## src/rtl/io_pkg.sv

```systemverilog
// Shared definitions for the memory-mapped output port bank.
// Latency: n/a (types, constants and a width helper only).
// Backpressure: n/a.
package io_pkg;

  // Write mode decoded from the address region a bus write lands in.
  typedef enum logic [2:0] {
    MODE_NONE,
    MODE_LOAD,
    MODE_SET,
    MODE_CLR,
    MODE_PULSE
  } mode_e;

  // Default address map: one REGION_SZ-aligned region per write mode.
  localparam int         DEF_REGION_SZ  = 16;
  localparam logic [7:0] DEF_LOAD_BASE  = 8'hE0;
  localparam logic [7:0] DEF_SET_BASE   = 8'hC0;
  localparam logic [7:0] DEF_CLR_BASE   = 8'hD0;
  localparam logic [7:0] DEF_PULSE_BASE = 8'hB0;

  // Width of a down-counter that must hold values 0..cycles.
  function automatic int cnt_width(input int cycles);
    return $clog2(cycles + 1);
  endfunction

endpackage

```

## src/rtl/port_out_cell.sv

```systemverilog
// One output port register with a one-shot pulse down-counter.
// Latency: writes take effect at the sampling edge; pulse_active is decoded straight from the counter.
// Backpressure: none; a selected write is always accepted.
//
// Ports:
//   clock, reset        bus clock, async active-low reset
//   sel                 this cell is the target of the current write
//   mode                write mode for the current write (only meaningful with sel)
//   data_in             write data
//   port                registered port value
//   pulse_active        high while the pulse counter is non-zero
module port_out_cell
  import io_pkg::*;
#(
  parameter int DATA_W       = 8,
  parameter int PULSE_CYCLES = 16
) (
  input  logic              clock,
  input  logic              reset,
  input  logic              sel,
  input  mode_e             mode,
  input  logic [DATA_W-1:0] data_in,
  output logic [DATA_W-1:0] port,
  output logic              pulse_active
);

  localparam int CNT_W = cnt_width(PULSE_CYCLES);

  logic [CNT_W-1:0] cnt;

  // A write to this cell takes priority over the pulse countdown, so a
  // write landing on the expiry edge replaces the zeroing instead of
  // producing a one-cycle glitch.
  always_ff @(posedge clock or negedge reset) begin
    if (!reset) begin
      port <= '0;
      cnt  <= '0;
    end else if (sel) begin
      case (mode)
        MODE_LOAD: begin
          port <= data_in;
          cnt  <= '0;
        end
        MODE_SET: begin
          port <= port | data_in;
          cnt  <= '0;
        end
        MODE_CLR: begin
          port <= port & ~data_in;
          cnt  <= '0;
        end
        MODE_PULSE: begin
          port <= data_in;
          cnt  <= CNT_W'(PULSE_CYCLES);
        end
        default: begin
        end
      endcase
    end else if (cnt != '0) begin
      cnt <= cnt - CNT_W'(1);
      if (cnt == CNT_W'(1)) begin
        port <= '0;
      end
    end
  end

  assign pulse_active = (cnt != '0);

endmodule

```

## src/rtl/port_out_bank.sv

```systemverilog
// Bank of memory-mapped output ports with load/set/clear/pulse write aliases and readback.
// Latency: writes land at the sampling edge; readback data_out/read_hit one cycle after the read.
// Backpressure: none; every bus access completes in the cycle it is presented.
//
// Ports:
//   clock, reset        bus clock, async active-low reset
//   address, data_in    bus address and write data
//   write, read         bus strobes, sampled at the rising edge (may coincide)
//   port_out            port i at [i*DATA_W +: DATA_W]
//   pulse_active        bit i high while port i is pulsing
//   data_out, read_hit  registered readback of the load region
module port_out_bank
  import io_pkg::*;
#(
  parameter int              DATA_W       = 8,
  parameter int              ADDR_W       = 8,
  parameter int              N_PORTS      = 16,
  parameter int              REGION_SZ    = DEF_REGION_SZ,
  parameter logic [ADDR_W-1:0] LOAD_BASE  = ADDR_W'(DEF_LOAD_BASE),
  parameter logic [ADDR_W-1:0] SET_BASE   = ADDR_W'(DEF_SET_BASE),
  parameter logic [ADDR_W-1:0] CLR_BASE   = ADDR_W'(DEF_CLR_BASE),
  parameter logic [ADDR_W-1:0] PULSE_BASE = ADDR_W'(DEF_PULSE_BASE),
  parameter int              PULSE_CYCLES = 16
) (
  input  logic                      clock,
  input  logic                      reset,
  input  logic [ADDR_W-1:0]         address,
  input  logic [DATA_W-1:0]         data_in,
  input  logic                      write,
  input  logic                      read,
  output logic [N_PORTS*DATA_W-1:0] port_out,
  output logic [N_PORTS-1:0]        pulse_active,
  output logic [DATA_W-1:0]         data_out,
  output logic                      read_hit
);

  // One bit wider than the address so N_PORTS == 2**ADDR_W still compares.
  localparam logic [ADDR_W:0] NP = (ADDR_W + 1)'(N_PORTS);

  // Only the first N_PORTS slots of a region decode; the rest of the
  // region is a hole that ignores accesses.
  function automatic logic in_region(input logic [ADDR_W-1:0] a,
                                     input logic [ADDR_W-1:0] base);
    logic [ADDR_W-1:0] off;
    off = a - base;
    return (a >= base) && ({1'b0, off} < NP);
  endfunction

  logic load_hit, set_hit, clr_hit, pulse_hit;

  assign load_hit  = in_region(address, LOAD_BASE);
  assign set_hit   = in_region(address, SET_BASE);
  assign clr_hit   = in_region(address, CLR_BASE);
  assign pulse_hit = in_region(address, PULSE_BASE);

  mode_e             wr_mode;
  logic [ADDR_W-1:0] wr_idx;
  logic [ADDR_W-1:0] load_idx;

  assign load_idx = address - LOAD_BASE;

  always_comb begin
    wr_mode = MODE_NONE;
    wr_idx  = '0;
    if (write) begin
      if (load_hit) begin
        wr_mode = MODE_LOAD;
        wr_idx  = address - LOAD_BASE;
      end else if (set_hit) begin
        wr_mode = MODE_SET;
        wr_idx  = address - SET_BASE;
      end else if (clr_hit) begin
        wr_mode = MODE_CLR;
        wr_idx  = address - CLR_BASE;
      end else if (pulse_hit) begin
        wr_mode = MODE_PULSE;
        wr_idx  = address - PULSE_BASE;
      end
    end
  end

  logic [DATA_W-1:0] cell_q [N_PORTS];

  for (genvar k = 0; k < N_PORTS; k++) begin : g_cell
    logic sel;
    assign sel = (wr_mode != MODE_NONE) && (wr_idx == ADDR_W'(k));

    port_out_cell #(
      .DATA_W       (DATA_W),
      .PULSE_CYCLES (PULSE_CYCLES)
    ) u_cell (
      .clock        (clock),
      .reset        (reset),
      .sel          (sel),
      .mode         (wr_mode),
      .data_in      (data_in),
      .port         (cell_q[k]),
      .pulse_active (pulse_active[k])
    );

    assign port_out[k*DATA_W +: DATA_W] = cell_q[k];
  end

  // Readback sees the register values before any write on the same edge.
  logic [DATA_W-1:0] rd_dat;

  always_comb begin
    rd_dat = '0;
    for (int k = 0; k < N_PORTS; k++) begin
      if (load_idx == ADDR_W'(k)) begin
        rd_dat = cell_q[k];
      end
    end
  end

  always_ff @(posedge clock or negedge reset) begin
    if (!reset) begin
      data_out <= '0;
      read_hit <= 1'b0;
    end else begin
      read_hit <= read && load_hit;
      if (read) begin
        data_out <= load_hit ? rd_dat : '0;
      end
    end
  end

endmodule

```

## config.mk

```make
export PLATFORM = asap7
export DESIGN_NAME = port_out_bank
export DESIGN_NICKNAME = d
export VERILOG_FILES = /design/src/rtl/io_pkg.sv /design/src/rtl/port_out_cell.sv /design/src/rtl/port_out_bank.sv
export SDC_FILE = /design/constraint.sdc
export NUM_CORES = 1
export LEC_CHECK = 0
export ABC_AREA = 1
export BUFFER_PORTS_ARGS = -buffer_cell BUFx2_ASAP7_75t_R
export CELL_PAD_IN_SITES_DETAIL_PLACEMENT = 1
export CELL_PAD_IN_SITES_GLOBAL_PLACEMENT = 1
export CORE_UTILIZATION = 48
export CORNER = BC
export DETAILED_ROUTE_END_ITERATION = 16
export GPL_ROUTABILITY_DRIVEN = 0
export PLACE_DENSITY = 0.85
export SYNTH_ARGS = -nofsm -noshare
export SYNTH_HDL_FRONTEND = slang
export SYNTH_SLANG_ARGS = --single-unit
```

## constraint.sdc

```tcl
# times in ps, capacitances in fF
create_clock -name clock -period 250 [get_ports clock]
set_input_delay 50 -clock clock [delete_from_list [all_inputs] [get_ports clock]]
set_output_delay 50 -clock clock [all_outputs]
set_load 2 [all_outputs]
```

==> metrics.cfg, run 1 <==
[drt]
routed_wl_mm = 5.19
m2_length_mm = 1.68
m4_length_um = 706
avgRoutedWirePerCell_um = 2.74
wl_m3_mm = 2.63
top_layer = M5
firstDrtPassIters = 4
drcViolationCount = 0
via_per_inst = 7.68
ant_nets = 0
drtIter0Drc = 369
vias = 14500

[clocking]
clkLatencyLatePin_ps = 74
max-clock-path-buffers = 3
cts.sinks = 217
htree_levels = 1
ctsRootBufferMaster = BUFx4
cts_tree = built
cts_made_buffers = 26
path_clk_slew_ps = 12

[timing]
drv_slew = 0
timing.setup.tns_ps = 0
fmax_mhz = 4050
relSlewSlack = 0.629
tightestPinTransition_ps = 119
rsz0062_at_grt = true
final.setup.worst_slack_ps = 3.14
period_share = 0.987
skew_ps = 6.06
finalHoldViolCount = 0
setup_viol = 0
fin_crit_ps = 247

[floorplan]
io_pins = 173
start_util = 0.487
die-area_um2 = 458
core_um2 = 371
die_w_um = 21.4
num_rows = 71
dieHeight_um = 21.4

[power_and_ir_drop]
leakage_nw = 118
p_per_area_mw_per_mm2 = 22100
max-vdd-ir-drop_mv = 5.75
power.total_w = 0.00484

[logic_synthesis]
synthesis.area_um2 = 181
synth.distinct_cells = 38
ys_seq_area_frac = 0.455
netlist_instances = 1274
ys_seq_elements = 217
syn_avg_cell_area_um2 = 0.142
ys_warn_count = 1
async_flop_share = 1.00
synth-main-ff-cell = DFFASRHQNx1

[setup_path]
r2r_start = g_cell[2].u_cell.port[7]
cp_max_fo = 5
crit_path_end_kind = output port
crit_end = pulse_active[11]
r2r_cells = 9
critPathKind = reg2out
startpoint = g_cell[11].u_cell.cnt[2]
critPathRequiredTime_ps = 200
worstPathArrival_ps = 197
rrSetupSlack_ps = 64
worst_setup_path_start_kind = register
r2r-end = data_out[7]

[status]
outcome = completed

[cells_and_area]
drive_above_1_share = 0.283
antenna_cells = 0
areaGrowthSynthToFinish_pct = 21.4
final_cell_mix = DFFASRHQNx1 (217), TIEHIx1 (217), NAND2x1 (199)
fin_nets = 1753

[global_routing]
grt_pass1_wl_mm = 7.66
grt_use_total = 0.133
grt_pass1_vias = 13300
grt_max_degree = 60
grt-ovfl-total = 0

[placement]
io_buffer_count = 172
dp_slack_ps = -7.47
hpwlAfterDp_mm = 3.87

[hold_path]
hp-class = in2reg

[run]
maxCapViolations = 0

power by group:
group / total (W) / internal, W / switching, W
Combinational: 0.00201 / 0.00102 / 0.000987
Clock: 0.00116 / 0.000685 / 0.000478
Sequential: 0.00167 / 0.00139 / 0.000275
Total: 0.00484 / 0.00310 / 0.00174
worst min-delay path by stage:
stage                     cells past startpoint                        to                      from  slack, ps
after global routing                          4                  read_hit                address[5]          1
final                                         4                  read_hit                address[5]          5
after CTS                                     3                  read_hit                address[4]        0.6
after global placement                        1  g_cell[15].u_cell.cnt[0]  g_cell[15].u_cell.cnt[0]         45
after detailed placement                      3               data_out[2]               data_out[2]         47
after floorplan                               0               data_out[0]                     reset         33
critical path, stage by stage (launching register included):
cell,delay (ps)
DFFASRHQNx1,45
AND3x2,25
AND3x1,19
INVx1,13
BUFx2,19
registers in the layout, indices dropped and copies added (netlist names):
signal,flops
read_hit,1
g_cell.u_cell.port,128
data_out,8
g_cell.u_cell.cnt,80
Yosys cell counts, types with 5 or more instances:
cell	number	share of area
AOI22x1	5	0.0040
DFFASRHQNx1	217	0.46
OA21x2	43	0.024
BUFx2	46	0.019
NOR2x1	64	0.031
NAND3x1	47	0.042
AND3x1	73	0.035
INVx2	8	0.0026
NOR3x1	15	0.013
OAI21x1	25	0.016
NAND2x2	5	0.0040
AND2x2	36	0.017
INVx1	203	0.049
AOI21x1	28	0.018
AND3x4	8	0.0090
AND5x1	9	0.0058
OR4x1	9	0.0051
AO21x1	29	0.014
NOR2x2	10	0.0081
OA211x2	26	0.017
BUFx3	7	0.0034
AO32x1	125	0.081
NAND2x1	201	0.097
XNOR2x2	8	0.0071
cell families after synthesis:
group                     Yosys count  synth area share
and+or+nand+nor                   484             0.274
AOI/OAI and AO/OA                 287             0.178
buffers and inverters             276            0.0844
DFF                               217             0.455
xor gates and xnor gates            9           0.00799
other                               1          0.000242
per-layer routing:
layer | vias up | track usage
M1 | 5027 | -
M2 | 8135 | 0.305
M3 | 1182 | 0.282
M4 | 193 | 0.0338
M5 | 0 | 0.0274
M6 | 0 | 0
M7 | - | 0
what timing repair did:
item                       4_1_cts  5_1_grt
setup buffers                   34       11
hold endpoints to repair        18        1
pin swaps                        4        6
setup endpoints to repair       15       16
gates resized for setup          8       24
hold buffers                     2        1
cell type report:
| type | instances | area, µm² |
|---|---|---|
| clock inverter | 2 | 0.146 |
| multi-input combinational | 780 | 84.0 |
| inverter | 213 | 9.62 |
| fill | 2701 | 151 |
| sequential | 217 | 82.3 |
| clock buffer | 44 | 6.78 |
| tie | 217 | 9.49 |
| timing repair buffer | 278 | 22.8 |
| tap | 142 | 4.14 |
per-stage QoR:
step                      area (µm²)  utilization  cells  hold WS, ps
final                            219        0.591   1893         5.48
after global placement           207        0.559   1799         45.5
after global routing             219        0.591   1893         1.34
after CTS                        217        0.586   1881        0.552
after detailed placement         207        0.559   1799         46.5
after floorplan                  190            -   1490         33.1
Note: power is estimated with default switching activity, not from simulation.
==> run 2, diff against run 1 <==
--- a/config.mk
+++ b/config.mk
@@ -9,11 +9,12 @@
 export BUFFER_PORTS_ARGS = -buffer_cell BUFx2_ASAP7_75t_R
 export CELL_PAD_IN_SITES_DETAIL_PLACEMENT = 1
 export CELL_PAD_IN_SITES_GLOBAL_PLACEMENT = 1
-export CORE_UTILIZATION = 48
+export CORE_UTILIZATION = 49
 export CORNER = BC
+export CTS_BUF_LIST = BUFx4_ASAP7_75t_R
 export DETAILED_ROUTE_END_ITERATION = 16
 export GPL_ROUTABILITY_DRIVEN = 0
-export PLACE_DENSITY = 0.85
+export PLACE_DENSITY = 0.86
 export SYNTH_ARGS = -nofsm -noshare
 export SYNTH_HDL_FRONTEND = slang
 export SYNTH_SLANG_ARGS = --single-unit
==> constraint.sdc (replaced) <==
# times in ps, capacitances in fF
create_clock -name clock -period 250 [get_ports clock]
set_input_delay 0 -clock clock [delete_from_list [all_inputs] [get_ports clock]]
set_output_delay 0 -clock clock [all_outputs]
set_load 2 [all_outputs]
==> metrics.cfg, run 2 (synthesis gave the netlist of run 1 again) <==
[timing]
rsz0062_at_grt = false
timing.setup.tns_ps = 0  ; unchanged
skew_ps = 4.51  ; -1.55 ps
fmax_mhz = 4790  ; +18%
relSlewSlack = 0.565  ; -0.0638
tightestPinTransition_ps = 139  ; +20.4 ps
fin_crit_ps = 209  ; -38.2 ps
finalHoldViolCount = 0  ; unchanged
drv_slew = 0  ; unchanged
setup_viol = 0  ; unchanged
period_share = 0.835  ; -0.153
final.setup.worst_slack_ps = 41.3  ; +38.2 ps

[setup_path]
worstPathArrival_ps = 209  ; +12 ps
cp_num_buf_inv = 2  ; unchanged
crit_path_end_kind = output port
critPathMaxStageDelay_ps = 55  ; +10 ps
cp_max_fo = 5  ; unchanged
worst_setup_path_start_kind = register
critPathKind = reg2out
crit_slowest_cell = DFFASRHQNx1
crit_chain = NAND2x1 -> NOR2x1 -> AND3x1 -> INVx1 -> BUFx2
critPathRequiredTime_ps = 250  ; +50 ps
crit_family = flip-flops

[drt]
via_per_inst = 7.86  ; +2.3%
routed_wl_mm = 5.26  ; +1.4%
firstDrtPassIters = 4  ; unchanged
vias = 14800  ; +1.7%
ant_nets = 0  ; unchanged
drtIter0Drc = 392  ; +6.2%
avgRoutedWirePerCell_um = 2.80  ; +2.0%
drcViolationCount = 0  ; unchanged

[global_routing]
grt_use_total = 0.139  ; +0.00559
grt-ovfl-total = 0  ; unchanged
grt_pass1_vias = 13500  ; +1.6%
grt_max_degree = 65  ; +8.3%
grt_pass1_wl_mm = 7.92  ; +3.4%

[floorplan]
core_um2 = 362  ; -2.2%
die_w_um = 21.2  ; -0.93%
io_pins = 173  ; unchanged
die-area_um2 = 449  ; -1.9%
dieHeight_um = 21.2  ; -0.93%
start_util = 0.499  ; +0.0111
num_rows = 70  ; -1.4%

[cells_and_area]
areaGrowthSynthToFinish_pct = 18.5
seq_area_um2 = 82.3  ; unchanged
drive_above_1_share = 0.269  ; -0.0140
regMostFlops = g_cell.u_cell.port
antenna_cells = 0  ; unchanged
reg_top3 = g_cell.u_cell.port (128), g_cell.u_cell.cnt (80), data_out (8)
fill_cells = 2693  ; -0.30%
final_cell_mix = BUFx2 (227), DFFASRHQNx1 (217), TIEHIx1 (217)
largest_reg_flops = 128  ; unchanged
final_common_cell = BUFx2
multi_input_area_um2 = 83.1  ; -1.1%
final_core_util = 0.591  ; -0.000928
fin_nets = 1738  ; -0.86%

[hold_path]
hp-class = in2reg

[clocking]
cts_made_buffers = 39  ; +50%
cts_tree = built
path_clk_slew_ps = 14  ; +2 ps
htree_levels = 2  ; +1
max-clock-path-buffers = 3  ; unchanged
ctsRootBufferMaster = BUFx4
cts.sinks = 217  ; unchanged
clkLatencyLatePin_ps = 71  ; -3 ps
cts-resized-gates = 0  ; -8

[run]
maxCapViolations = 0  ; unchanged

[placement]
io_buffer_count = 172  ; unchanged
hpwlAfterDp_mm = 3.76  ; -2.9%
dp_slack_ps = 16.0  ; +23.5 ps

[status]
outcome = completed

[power_and_ir_drop]
leakage_nw = 110  ; -6.3%
max-vdd-ir-drop_mv = 4.34  ; -24%
p_per_area_mw_per_mm2 = 20900  ; -5.5%

run 2: worst paths after layout:
| kind | startpoint | endpoint | slack (ps) | cells after the start |
|---|---|---|---|---|
| max | g_cell[1].u_cell.cnt[0] | pulse_active[1] | 41 | 5 |
| min | data_in[6] | g_cell[12].u_cell.port[6] | 5 | 6 |
| max reg2reg | g_cell[3].u_cell.port[5] | data_out[5] | 63 | 10 |
| min reg2reg | g_cell[15].u_cell.cnt[0] | g_cell[15].u_cell.cnt[0] | 47 | 1 |
| max in group asynchronous | reset | g_cell[13].u_cell.port[4] | 134 | 7 |
| min in group asynchronous | reset | g_cell[7].u_cell.cnt[3] | 10 | 6 |
run 2: area by class of cell:
cell class / instances / share of cell area
Clock buffer: 58 / 0.0277
Multi-Input combinational cell: 780 / 0.388
Tap cell: 140 / 0.0191
Tie cell: 217 / 0.0444
Clock inverter: 7 / 0.00198
Inverter: 213 / 0.0446
Timing Repair Buffer: 250 / 0.0895
Sequential cell: 217 / 0.384
run 2: routing by layer:
metal / share of wire / track usage / routed length [µm] / up-vias
M1: - / - / - / 5003
M2: 0.32 / 0.325 / 1670 / 8249
M3: 0.50 / 0.288 / 2630 / 1343
M4: 0.16 / 0.0399 / 820 / 192
M5: 0.027 / 0.0261 / 144 / 0
M6: 0 / 0 / 0 / 0
M7: 0 / 0 / 0 / -
run 2: worst min-delay path: stages:
cell and delay [ps]:
BUFx2 11, BUFx2 13, INVx1 9, BUFx3 27, NAND2x1 8, AO32x1 19
run 2: through the flow:
stage	hold slack (ps)	power, W	std cells	instance area (µm²)
final	4.75	0.00446	1882	214
after global routing	3.85	0.00460	1882	214
after CTS	0.353	0.00445	1882	214
after detailed placement	14.4	0.00339	1761	204
after global placement	13.6	0.00335	1761	204
after floorplan	-16.9	0.00308	1490	190
run 2: power breakdown:
| group | leakage [nW] | total [W] | switching (W) | internal (W) |
|---|---|---|---|---|
| Sequential | 22.9 | 0.00173 | 0.000338 | 0.00139 |
| Clock | 4.66 | 0.00105 | 0.000494 | 0.000555 |
| Combinational | 82.5 | 0.00169 | 0.000862 | 0.000823 |
run 2: what timing repair did:
action,CTS,global route
setup buffers,0,0
hold buffers,56,0
endpoints found under the hold margin,309,0
==> run 3, diff against run 2 <==
==> constraint.sdc (replaced) <==
# times in ps, capacitances in fF
create_clock -name clock -period 200 [get_ports clock]
set_input_delay 0 -clock clock [delete_from_list [all_inputs] [get_ports clock]]
set_output_delay 0 -clock clock [all_outputs]
set_load 2 [all_outputs]
==> metrics.cfg, run 3 (synthesis gave the netlist of run 1 again) <==
[cells_and_area]
reg_top3 = g_cell.u_cell.port (128), g_cell.u_cell.cnt (80), data_out (8)
final_cell_mix = BUFx2 (222), DFFASRHQNx1 (217), TIEHIx1 (217)
multi_input_area_um2 = 83.7  ; +0.81%
fill_cells = 2769  ; +2.8%
final_common_cell = BUFx2
largest_reg_flops = 128  ; unchanged
stdcell_count = 1969  ; +4.6%
seq_area_um2 = 82.3  ; unchanged
regMostFlops = g_cell.u_cell.port
fin_nets = 1827  ; +5.1%
drive_above_1_share = 0.313  ; +0.0446
antenna_cells = 0  ; unchanged
areaGrowthSynthToFinish_pct = 23.2

[power_and_ir_drop]
leakage_nw = 119  ; +8.2%
p_per_area_mw_per_mm2 = 26600  ; +28%
power.total_w = 0.00593  ; +33%
max-vdd-ir-drop_mv = 6.08  ; +40%

[setup_path]
worstPathArrival_ps = 193  ; -16 ps
startpoint = g_cell[10].u_cell.cnt[2]
worst_setup_path_start_kind = register
r2r_cells = 7  ; -3
cp_common_cell = AND3x1
critPathRequiredTime_ps = 200  ; -50 ps
critPathKind = reg2out
crit_path_end_kind = output port
critPathMaxStageDelay_ps = 48  ; -7 ps
crit_slowest_cell = DFFASRHQNx1
cp_max_fo = 5  ; unchanged
crit_chain = AND3x1 -> AND3x1 -> INVx2 -> BUFx2
r2r_start = g_cell[0].u_cell.cnt[1]

[timing]
timing.setup.tns_ps = 0  ; unchanged
tightestPinTransition_ps = 115  ; -24.5 ps
skew_ps = 5.50  ; +0.988 ps
setup_viol = 0  ; unchanged
finalHoldViolCount = 0  ; unchanged
fmax_mhz = 5190
fin_crit_ps = 193
period_share = 0.963
relSlewSlack = 0.642  ; +0.0766
drv_slew = 0  ; unchanged
rsz0062_at_grt = true
final.setup.worst_slack_ps = 7.41  ; -33.9 ps

[placement]
dp.cells = 1802  ; +2.3%
hpwlAfterDp_mm = 3.93  ; +4.5%
dp_slack_ps = -7.34  ; -23.3 ps
io_buffer_count = 172  ; unchanged

[floorplan]
core_um2 = 362  ; unchanged
die-area_um2 = 449  ; unchanged
die_w_um = 21.2  ; unchanged
dieHeight_um = 21.2  ; unchanged
num_rows = 70  ; unchanged
start_util = 0.499  ; unchanged
io_pins = 173  ; unchanged

[drt]
ant_nets = 0  ; unchanged
drcViolationCount = 0  ; unchanged
drtIter0Drc = 363  ; -7.4%
routed_wl_mm = 5.48  ; +4.2%
avgRoutedWirePerCell_um = 2.78  ; -0.42%
vias = 15300  ; +3.7%
firstDrtPassIters = 4  ; unchanged
via_per_inst = 7.78  ; -0.93%

[clocking]
cts_tree = built
clkLatencyLatePin_ps = 71  ; about the same
cts.sinks = 217  ; unchanged
max-clock-path-buffers = 3  ; unchanged
path_clk_slew_ps = 14  ; about the same
cts_made_buffers = 40  ; +2.6%
ctsRootBufferMaster = BUFx4
htree_levels = 2  ; unchanged

[global_routing]
grt_pass1_vias = 13700  ; +1.4%
grt-ovfl-total = 0  ; unchanged
grt_pass1_wl_mm = 8.07  ; +1.9%
grt_use_total = 0.143  ; +0.00408
grt_max_degree = 45  ; -31%

[status]
outcome = completed

[run]
maxCapViolations = 0  ; unchanged

[hold_path]
min_delay_path_depth = 5  ; -1
hp-class = in2reg
min_from = write

-- run 3: final timing paths --
path | endpoint | slack, ps
max in group asynchronous | g_cell[13].u_cell.cnt[1] | 111
worst min-delay path | g_cell[12].u_cell.cnt[4] | 4
worst max-delay path | pulse_active[10] | 7
min in group asynchronous | g_cell[7].u_cell.port[0] | 5
worst max register to register | g_cell[0].u_cell.cnt[2] | 15
worst min register to register | data_out[3] | 50
-- run 3: area by class of cell --
cell class,count,area share
well taps,140,0.0183
flip-flops and latches,217,0.370
inverters,213,0.0433
clock buffers,55,0.0252
repair buffers,338,0.122
multi-input cells,780,0.376
clock inverters,9,0.00236
tie cells,217,0.0426
-- run 3: critical path: cells and delay by family (launching register included) --
family / cells / cell delay, ps
DFF: 1 / 48
and+or+nand+nor: 2 / 45
buffers and inverters: 2 / 27
-- run 3: power by group --
part | leakage, nW | internal (W) | switching (W)
Sequential | 22.9 | 0.00174 | 0.000350
Clock | 4.48 | 0.000661 | 0.000627
Combinational | 91.8 | 0.00130 | 0.00125
-- run 3: timing repair --
action | in CTS | in global routing
setup buffers | 32 | 17
hold buffers | 54 | 0
pin swaps | 4 | 8
setup endpoints to repair | 15 | 16
hold endpoints to repair | 333 | 0
resized for setup | 3 | 25
-- run 3: stage by stage --
step,cell area (µm²),util,hold WS [ps]
global route,223,0.614,1.51
CTS,220,0.608,0.646
detailed placement,207,0.572,10.4
global placement,207,0.572,10.8
floorplan,190,-,-16.9
finish,223,0.614,4.06
-- run 3: routing by layer --
metal / share of wire / wire length, µm / track usage / vias to the layer above
M1: - / - / - / 5179
M2: 0.32 / 1730 / 0.334 / 8621
M3: 0.50 / 2750 / 0.298 / 1338
M4: 0.15 / 835 / 0.0365 / 187
M5: 0.029 / 161 / 0.0287 / 2
M6: 0.00036 / 2 / 0 / 0
M7: 0 / 0 / 0 / -
